$ cat src/rtl/bin2bcd_seq.sv
// Sequential binary-to-BCD converter (shift-add-3), one bit per clock, start/busy/done handshake.
// Optional BIN2BCD_CLAMP_EN: inputs >= 10**DIGITS saturate the result to all nines.
module bin2bcd_seq #(
   parameter int BIN_W  = 10,
   parameter int DIGITS = 4
) (
   input  logic                  clk,
   input  logic                  rst,
   input  logic                  start,
   input  logic [BIN_W-1:0]      bin,
   output logic                  busy,
   output logic                  done,
   output logic [4*DIGITS-1:0]   bcd
);

   localparam int SW = 4 * DIGITS;
   localparam int CW = $clog2(BIN_W) + 1;

   typedef enum logic {IDLE, SHIFT} state_t;

   state_t           state;
   logic [BIN_W-1:0] binreg;
   logic [SW-1:0]    scratch;
   logic [SW-1:0]    adj;
   logic [SW-1:0]    post;
   logic [CW-1:0]    cnt;

`ifdef BIN2BCD_CLAMP_EN
   function automatic logic [63:0] pow10(input int n);
      logic [63:0] p;
      p = 64'd1;
      for (int unsigned i = 0; i < n; i++) p = p * 64'd10;
      return p;
   endfunction

   localparam logic [63:0] LIMIT = pow10(DIGITS);

   logic ovf;
`endif

   // post is the scratch value as it will look after this edge's shift
   always_comb begin
      adj = scratch;
      for (int unsigned i = 0; i < DIGITS; i++) begin
         if (scratch[4*i +: 4] >= 4'd5) adj[4*i +: 4] = scratch[4*i +: 4] + 4'd3;
      end
      post = {adj[SW-2:0], binreg[BIN_W-1]};
   end

   always_ff @(posedge clk or posedge rst) begin
      if (rst) begin
         state   <= IDLE;
         binreg  <= '0;
         scratch <= '0;
         cnt     <= '0;
         busy    <= 1'b0;
         done    <= 1'b0;
         bcd     <= '0;
`ifdef BIN2BCD_CLAMP_EN
         ovf     <= 1'b0;
`endif
      end else begin
         done <= 1'b0;
         case (state)
            IDLE: begin
               if (start) begin
                  binreg  <= bin;
                  scratch <= '0;
                  cnt     <= '0;
                  busy    <= 1'b1;
                  state   <= SHIFT;
`ifdef BIN2BCD_CLAMP_EN
                  ovf     <= (64'(bin) >= LIMIT);
`endif
               end
            end
            SHIFT: begin
               {scratch, binreg} <= {adj, binreg} << 1;
               cnt               <= cnt + 1'b1;
               if (cnt == CW'(BIN_W - 1)) begin
`ifdef BIN2BCD_CLAMP_EN
                  bcd <= ovf ? {DIGITS{4'h9}} : post;
`else
                  bcd <= post;
`endif
                  done  <= 1'b1;
                  busy  <= 1'b0;
                  state <= IDLE;
               end
            end
            default: state <= IDLE;
         endcase
      end
   end

endmodule
$ cat config.mk
export PLATFORM = asap7
export DESIGN_NAME = bin2bcd_seq
export DESIGN_NICKNAME = d
export VERILOG_FILES = /design/src/rtl/bin2bcd_seq.sv
export SDC_FILE = /design/constraint.sdc
export NUM_CORES = 1
export LEC_CHECK = 0
export ABC_AREA = 1
export ABC_CLOCK_PERIOD_IN_PS = 327
export BUFFER_PORTS_ARGS = -buffer_cell BUFx4_ASAP7_75t_R
export CORE_MARGIN = 2.5
export CORE_UTILIZATION = 60
export CORNER = BC
export CTS_CLUSTER_SIZE = 25
export DETAILED_ROUTE_END_ITERATION = 12
export PLACE_DENSITY = 0.83
export SLEW_MARGIN = 30
export SYNTH_ARGS = -nofsm -noshare
export SYNTH_HDL_FRONTEND = slang
export SYNTH_SLANG_ARGS = --single-unit
$ cat constraint.sdc
# times in ps, capacitances in fF
create_clock -name clk -period 327 [get_ports clk]
set_input_delay 65.4 -clock clk [delete_from_list [all_inputs] [get_ports clk]]
set_output_delay 65.4 -clock clk [all_outputs]
set_load 1 [all_outputs]
==> results.json, run 1 <==
{
  "clkSlewWorstSetupHoldPaths_ps": 31,
  "fmax_ghz": 4.86,
  "post-dp-hpwl_um": 536,
  "yosysTopAreaCellShare_pct": 49.1,
  "core.rowCount": 28,
  "placed_area_um2": 45.1,
  "setup_viol_count_final": 0,
  "hold_path_class": "in -> reg",
  "dr.pass1.iters": 3,
  "worst_slew_pin_slew_ps": 125,
  "yosys_register_bits": 50,
  "ctsHoldBuffers": 0,
  "vias_per_cell": 6.05,
  "synthCells": 266,
  "timing.rr.end": "busy",
  "endpoint": "busy",
  "avgSynthCellArea_um2": 0.145,
  "synth_warnings": 1,
  "finalWirelength_um": 683,
  "period_minus_slack_ps": 206,
  "drive_gt1_share_pct": 18.6,
  "dieArea_um2": 170,
  "final.setup_skew_ps": 5.06,
  "vias": 2452,
  "layoutNonFillerInstCount": 405,
  "final_core_util_pct": 76.6,
  "outcome": "complete, no violations",
  "syn2layout_area_growth_pct": 19.0,
  "required_ps": 356,
  "ant_nets": 0,
  "synth-main-ff-cell": "DFFASRHQNx1",
  "cts_buffers": 5,
  "max_slew_margin_pct": 61.0,
  "grt_pass1_wl_um": 1140,
  "finalNetCount": 361,
  "grt_max_degree": 51,
  "placed_cells": 397,
  "first_global_vias": 2271,
  "post-route-period-util_pct": 63.0,
  "start_util_pct": 64.4,
  "h-tree-depth": 2,
  "cp.arrival_ps": 235,
  "slew_viol_final": 0,
  "cts_resized": 0,
  "clockBufferDepth": 2,
  "hold_slack_ps": 39.0,
  "drc_errors": 0,
  "fin_tns_setup_ps": 0,
  "drt_iter0_drc": 104,
  "synthArstFlopShare_pct": 100,
  "routabilityCongestion": 0.534,
  "synth_most_common_cell": "INVx1",
  "synth_cell_types": 21,
  "ir_worst_vdd_v": 0.00551,
  "grtUsageTotal_pct": 5.19,
  "nFillCells": 324,
  "stdcell_area_um2": 46.0,
  "seq_area_um2": 19.0,
  "clkLatencyLatePin_ps": 43,
  "die_w_um": 13.0,
  "portBuffers": 30,
  "crit_start": "cnt[1]",
  "synth_area_um2": 38.6,
  "ioPinCount": 31,
  "hold_viol_final": 0,
  "antenna_cells": 0,
  "leakage_nw": 20.2,
  "yosys-top-cells-area": "DFFASRHQNx1 (49%), OAI21x1 (11%), NAND2x1 (8.4%)",
  "cts_setup_buffers": 0,
  "min-delay-start": "bin[0]",
  "rsz0062_at_grt": "false",
  "overflow": 0,
  "cap_violations": 0,
  "endpoint_kind": "register",
  "synth_common_cells": "INVx1 (52), DFFASRHQNx1 (50), NAND2x1 (37), OAI21x1 (37), AOI21x1 (21)",
  "wl_per_cell_um": 1.69,
  "power_density_mw_per_mm2": 28200,
  "crit_type": "reg -> reg",
  "crit_path_start_kind": "register",
  "cts.sinks": 50,
  "die_height_um": 13.0,
  "regToRegSetupSlack_ps": 121,
  "cts_tree": "done",
  "worstRegToRegCells": 6,
  "crit_fanout": 15,
  "cts-root-buf": "BUFx2",
  "r2r-start": "cnt[1]",
  "seq_area_frac_synth_pct": 49.1,
  "multiInputGateArea_um2": 16.4,
  "yosys.area.top_type": "DFFASRHQNx1",
  "core_um2": 60.0
}
==> logic make-up after synthesis <==
kind of cell / count (synthesis) / synth area share, %
other cells: 1 / 0.113
xor+xnor: 7 / 2.91
compound gates: 80 / 24.2
buf+inv: 63 / 8.38
simple gates: 65 / 15.3
flops: 50 / 49.1
==> worst max-delay path, cell delays in order (launching register included) <==
cell         delay, ps
DFFASRHQNx1         55
INVx2               12
NOR2x1              12
NAND2x2             25
NOR2x2              39
INVx3               28
OA21x2              20
==> worst min-delay path by stage <==
stage,endpoint,slack (ps),cells past startpoint
finish,binreg[0],39,2
global route,binreg[0],36,2
CTS,binreg[0],39,2
detailed placement,bcd[4],38,1
global placement,bcd[4],38,1
floorplan,bcd[12],37,1
==> registers in the layout, indices dropped and copies added (netlist names) <==
signal,count
busy,1
scratch,16
binreg,10
bcd,16
done,1
cnt,5
state,1
==> cell usage in the layout, fill, tap and decap left out, drive strengths merged <==
cell type / Yosys / final
INV: 56 / 57
DFFASRHQN: 50 / 50
TIEHI: 1 / 50
BUF: 7 / 40
NAND2: 38 / 38
OAI21: 37 / 37
AOI21: 21 / 21
NOR2: 21 / 21
AO221: 9 / 9
AO21: 8 / 8
XOR2: 7 / 7
AND2: 6 / 6
OA21: 3 / 3
AO22: 2 / 2
==> layer usage <==
| layer | vias up | track usage (%) | wire (um) | part of all wire (%) |
|---|---|---|---|---|
| M1 | 947 | - | - | - |
| M2 | 1322 | 11.5 | 240 | 35 |
| M3 | 149 | 10.2 | 334 | 49 |
| M4 | 32 | 1.81 | 75 | 11 |
| M5 | 2 | 1.72 | 33 | 4.8 |
| M6 | 0 | 0 | 0 | 0 |
| M7 | - | 0 | 0 | 0 |
==> cell type report <==
class / count / share of cell area [%]
multi-input cells: 152 / 35.7
clock inverters: 1 / 0.159
flip-flops and latches: 50 / 41.2
inverters: 56 / 5.58
clock buffers: 7 / 1.81
repair buffers: 33 / 7.23
well taps: 56 / 3.55
tie cells: 50 / 4.76
==> report_power, final <==
group / leakage [nW] / internal (mW) / switching, mW
Sequential: 5.64 / 0.367 / 0.0934
Combinational: 13.8 / 0.300 / 0.399
Clock: 0.723 / 0.0644 / 0.0747
==> per-stage QoR <==
| stage | setup WS (ps) | power, mW |
|---|---|---|
| CTS | 121 | 1.30 |
| global placement | 127 | 1.16 |
| finish | 121 | 1.30 |
| detailed placement | 126 | 1.17 |
| global route | 111 | 1.35 |
| floorplan | 158 | 1.04 |
Note: power is estimated with default switching activity, not from simulation.
==> run 2: changes to the inputs <==
- ABC_CLOCK_PERIOD_IN_PS: 327 -> 180
- CORE_UTILIZATION: 60 -> 53
- PLACE_DENSITY: 0.83 -> 0.77
- clock period: 327 -> 180 ps (I/O delays scaled with it)
==> run 2 against run 1 <==
- first-iteration DRC count down 52%
- flip-flop and latch count unchanged
- die area up 8.0%
- sequential share of layout area down 0.85 points
- power up 83%
- combinational power up 85%
- utilization down 8.3 points
- via count up 2.5%
- sequential power up 83%
- critical path type unchanged
==> results.json, run 2 (same netlist as run 1, synthesis figures left out) <==
{
  "hold_viol_final": 0,
  "slew_viol_final": 0,
  "worst-path-buf-inv": 2,
  "die_w_um": 13.5,
  "post-route-period-util_pct": 88.2,
  "finalNetCount": 370,
  "ctsHoldBuffers": 0,
  "reg.largest.list": "bcd (16), scratch (16), binreg (10)",
  "ant_nets": 0,
  "endpoint_kind": "register",
  "leakage_nw": 21.1,
  "fmax_ghz": 6.30,
  "overflow": 0,
  "cap_violations": 0,
  "layout_common_cells": "INVx1 (52), DFFASRHQNx1 (50), TIEHIx1 (50), NAND2x1 (37), OAI21x1 (37)",
  "clkLatencyLatePin_ps": 42,
  "post-dp-hpwl_um": 549,
  "dr.pass1.iters": 2,
  "portBuffers": 30,
  "h-tree-depth": 2,
  "period_minus_slack_ps": 159,
  "vias_per_cell": 6.01,
  "routabilityCongestion": 0.539,
  "outcome": "complete, no violations",
  "stdcell_area_um2": 46.9,
  "antenna_cells": 0,
  "start_util_pct": 56.2,
  "placed_area_um2": 46.0,
  "setup_viol_count_final": 0,
  "layout_commonest_cell": "INVx1",
  "cp.arrival_ps": 196,
  "cts_setup_buffers": 0,
  "cts_tree": "done",
  "cp_slowest_cell": "DFFASRHQNx1",
  "max_slew_margin_pct": 78.0,
  "finalWirelength_um": 696,
  "clkSlewWorstSetupHoldPaths_ps": 33,
  "rsz0062_at_grt": "false",
  "grt_pass1_wl_um": 1160,
  "drive_gt1_share_pct": 20.7,
  "fin_tns_setup_ps": 0,
  "cts-root-buf": "BUFx2",
  "crit_fanout": 9,
  "vias": 2513,
  "ioPinCount": 31,
  "clockBufferDepth": 2,
  "drt_iter0_drc": 50,
  "crit_path_start_kind": "register",
  "power_density_mw_per_mm2": 50700,
  "crit_chain": "INVx2 > NOR2x1 > NAND2x2 > NOR2x2 > BUFx3 > NAND2x1 > OAI21x1",
  "crit_type": "reg -> reg",
  "wl_per_cell_um": 1.67,
  "syn2layout_area_growth_pct": 21.5,
  "cts_resized": 0,
  "required_ps": 218,
  "cpPeakStageDelay_ps": 55,
  "cts.sinks": 50,
  "grt_max_degree": 32,
  "nFillCells": 369,
  "critPathTopFamily": "flip-flops",
  "first_global_vias": 2379,
  "hold_path_class": "in -> reg",
  "worst_slew_pin_slew_ps": 70.3,
  "die_height_um": 13.5,
  "dieArea_um2": 183,
  "grtUsageTotal_pct": 4.87,
  "core_um2": 68.7,
  "core.rowCount": 30,
  "ir_worst_vdd_v": 0.0102,
  "drc_errors": 0,
  "cts_buffers": 5,
  "final.setup_skew_ps": 5.11
}
## run 2: changes by cell type in the layout (fill, tap and decap cells not counted), sizes merged
cell,delta
BUF,+9
## run 2: layout make-up
cell class,instances,area (um2),area share [%]
Clock buffer,7,0.831,1.77
Clock inverter,1,0.0729,0.155
Inverter,56,2.57,5.47
Multi-Input combinational cell,152,16.4,34.9
Sequential cell,50,19.0,40.4
Tap cell,60,1.75,3.73
Tie cell,50,2.19,4.66
Timing Repair Buffer,42,4.17,8.89
## run 2: path summary, 6_finish.rpt
check | startpoint | end | slack (ps) | depth (start not counted)
max | cnt[1] | bcd[4] | 21 | 7
min | bin[0] | binreg[0] | 9 | 2
max reg2reg | cnt[1] | bcd[4] | 21 | 7
min reg2reg | bcd[4] | bcd[4] | 39 | 1
max in group asynchronous | rst | scratch[12] | 137 | 3
min in group asynchronous | rst | cnt[2] | 14 | 3
## run 2: through the flow
stage | hold WS, ps | util (%) | std cells | setup WS, ps | power [mW]
final | 8.82 | 68.3 | 418 | 21.2 | 2.38
after global routing | 5.47 | 68.3 | 418 | 13.7 | 2.48
after CTS | 8.04 | 68.3 | 418 | 21.3 | 2.39
after detailed placement | 38.7 | 67.0 | 410 | 28.5 | 2.15
after global placement | 38.1 | 67.0 | 410 | 31.1 | 2.13
after floorplan | 36.9 | - | 315 | 11.2 | 1.89
## run 2: layer usage
| metal | routed length, um | GRT usage (%) | vias to the layer above |
|---|---|---|---|
| M7 | 0 | 0 | - |
| M6 | 0 | 0 | 0 |
| M5 | 32 | 1.29 | 0 |
| M4 | 66 | 1.42 | 29 |
| M3 | 338 | 9.67 | 144 |
| M2 | 259 | 11.3 | 1375 |
| M1 | - | - | 965 |
## run 2: power by group
| group | switching, mW | leakage (nW) | internal [mW] |
|---|---|---|---|
| Sequential | 0.175 | 5.64 | 0.667 |
| Combinational | 0.718 | 14.8 | 0.573 |
| Clock | 0.132 | 0.723 | 0.117 |
| Total | 1.02 | 21.1 | 1.36 |
## run 2: worst register-to-register path: stages, from the launching register on
cell and delay [ps]:
DFFASRHQNx1 55, INVx2 12, NOR2x1 12, NAND2x2 14
NOR2x2 12, BUFx3 23, NAND2x1 16, OAI21x1 9
==> run 3: changes to the inputs <==
- ABC_CLOCK_PERIOD_IN_PS: 180 -> 176
- CORE_UTILIZATION: 53 -> 59
- PLACE_DENSITY: 0.77 -> 0.81
- clock period: 180 -> 176 ps (I/O delays scaled with it)
==> run 3 against run 2 <==
- sequential share of layout area is essentially flat
- routed wire length shrank 0.86%
- utilization rose by 6.1 points
- sequential power increased by 1%
- largest power group unchanged
- highest routed layer unchanged
==> results.json, run 3 (same netlist as run 1, synthesis figures left out) <==
{
  "drc_errors": 0,
  "finalWirelength_um": 690,
  "ctsHoldBuffers": 0,
  "antenna_cells": 0,
  "wl_per_cell_um": 1.65,
  "cp.arrival_ps": 195,
  "setup_viol_count_final": 0,
  "grt_max_degree": 32,
  "crit_path_start_kind": "register",
  "crit_type": "reg -> reg",
  "multiInputGateArea_um2": 16.4,
  "crit_fanout": 9,
  "fin_tns_setup_ps": 0,
  "first_global_vias": 2343,
  "cts-root-buf": "BUFx2",
  "hold_viol_final": 0,
  "cpPeakStageDelay_ps": 54,
  "worstRegToRegCells": 7,
  "r2r-start": "cnt[1]",
  "post-dp-hpwl_um": 550,
  "overflow": 0,
  "syn2layout_area_growth_pct": 21.4,
  "dieArea_um2": 171,
  "grtUsageTotal_pct": 5.19,
  "die_w_um": 13.1,
  "required_ps": 205,
  "crit_chain": "INVx2 > NOR2x1 > NAND2x2 > BUFx3 > INVx1 > AOI21x1 > AOI21x1",
  "reg.largest.list": "bcd (16), scratch (16), binreg (10)",
  "m2_length_um": 238,
  "cts_setup_buffers": 0,
  "min-delay-start": "bin[0]",
  "seq_area_um2": 19.0,
  "nFillCells": 332,
  "finalNetCount": 371,
  "ioPinCount": 31,
  "grt_pass1_wl_um": 1140,
  "cts_resized": 0,
  "max_slew_margin_pct": 76.4,
  "ir_worst_vdd_v": 0.00997,
  "core_um2": 63.0,
  "worst_slew_pin_slew_ps": 75.6,
  "finalWorstSetupSlack_ps": 9.65,
  "m4_wirelength_um": 82,
  "cts.sinks": 50,
  "core.rowCount": 29,
  "power_density_mw_per_mm2": 51700,
  "fmax_ghz": 6.01,
  "vias_per_cell": 6.06,
  "die_height_um": 13.1,
  "routabilityCongestion": 0.566,
  "clkSlewWorstSetupHoldPaths_ps": 33,
  "leakage_nw": 21.1,
  "final.setup_skew_ps": 4.44,
  "clockBufferDepth": 2,
  "timing.critical_path.mode_cell": "AOI21x1",
  "dr.pass1.iters": 4,
  "cts_buffers": 5,
  "cap_violations": 0,
  "vias": 2527,
  "cp_slowest_cell": "DFFASRHQNx1",
  "timing.rr.end": "bcd[14]",
  "h-tree-depth": 2,
  "portBuffers": 30,
  "hold_end": "binreg[0]",
  "outcome": "complete, no violations",
  "layout_common_cells": "INVx1 (52), DFFASRHQNx1 (50), TIEHIx1 (50), NAND2x1 (37), OAI21x1 (37)",
  "rsz0062_at_grt": "false",
  "period_minus_slack_ps": 166,
  "hold_path_class": "in -> reg",
  "drive_gt1_share_pct": 20.9,
  "clkLatencyLatePin_ps": 42,
  "start_util_pct": 61.3,
  "endpoint_kind": "register",
  "wl_m3_um": 343,
  "holdPathStages": 2,
  "cts_tree": "done",
  "place_ws_ps": 15.1,
  "slew_viol_final": 0,
  "regToRegSetupSlack_ps": 10,
  "drt_iter0_drc": 97,
  "layout_commonest_cell": "INVx1",
  "post-route-period-util_pct": 94.5,
  "ant_nets": 0
}
[run 3: per-layer routing]
layer / vias up / part of all wire [%] / GRT usage [%]
M6: 0 / 0 / 0
M1: 967 / - / -
M4: 30 / 12 / 1.82
M5: 0 / 3.8 / 1.28
M7: - / 0 / 0
M2: 1366 / 34 / 11.1
M3: 164 / 50 / 11.0
[run 3: worst max-delay path by stage]
stage | from | end | slack, ps | cells past startpoint
after global placement | cnt[1] | bcd[6] | 18 | 7
after global routing | cnt[1] | bcd[14] | 2 | 7
after floorplan | cnt[1] | busy | 7 | 6
final | cnt[1] | bcd[14] | 10 | 7
after CTS | cnt[1] | bcd[6] | 10 | 7
after detailed placement | cnt[1] | bcd[14] | 15 | 7
[run 3: metrics by stage]
stage / area (um2) / utilization [%] / std cells / power [mW] / hold slack [ps]
finish: 46.9 / 74.4 / 417 / 2.43 / 8.20
global route: 46.9 / 74.4 / 417 / 2.53 / 4.81
CTS: 46.9 / 74.4 / 417 / 2.44 / 7.15
detailed placement: 46.0 / 73.1 / 409 / 2.21 / 38.2
global placement: 46.0 / 73.1 / 409 / 2.19 / 38.0
floorplan: 40.8 / - / 315 / 1.93 / 36.9
[run 3: layout make-up]
type | count | area share (%)
Clock buffer | 8 | 1.80
Tie cell | 50 | 4.66
Timing Repair Buffer | 43 | 9.08
Inverter | 56 | 5.47
Multi-Input combinational cell | 152 | 35.0
Tap cell | 58 | 3.61
Sequential cell | 50 | 40.4
[run 3: worst max-delay path: cells and delay by family (launching register included)]
kind | cells | cell delay, ps
flip-flops | 1 | 54
buffers and inverters | 3 | 54
AND/OR/NAND/NOR | 2 | 22
AO/OA/AOI/OAI | 2 | 22
[run 3: power by group]
part / switching [mW] / leakage (nW) / internal (mW)
logic: 0.740 / 14.8 / 0.592
clock network: 0.132 / 0.641 / 0.110
registers: 0.170 / 5.64 / 0.682
total: 1.04 / 21.1 / 1.38
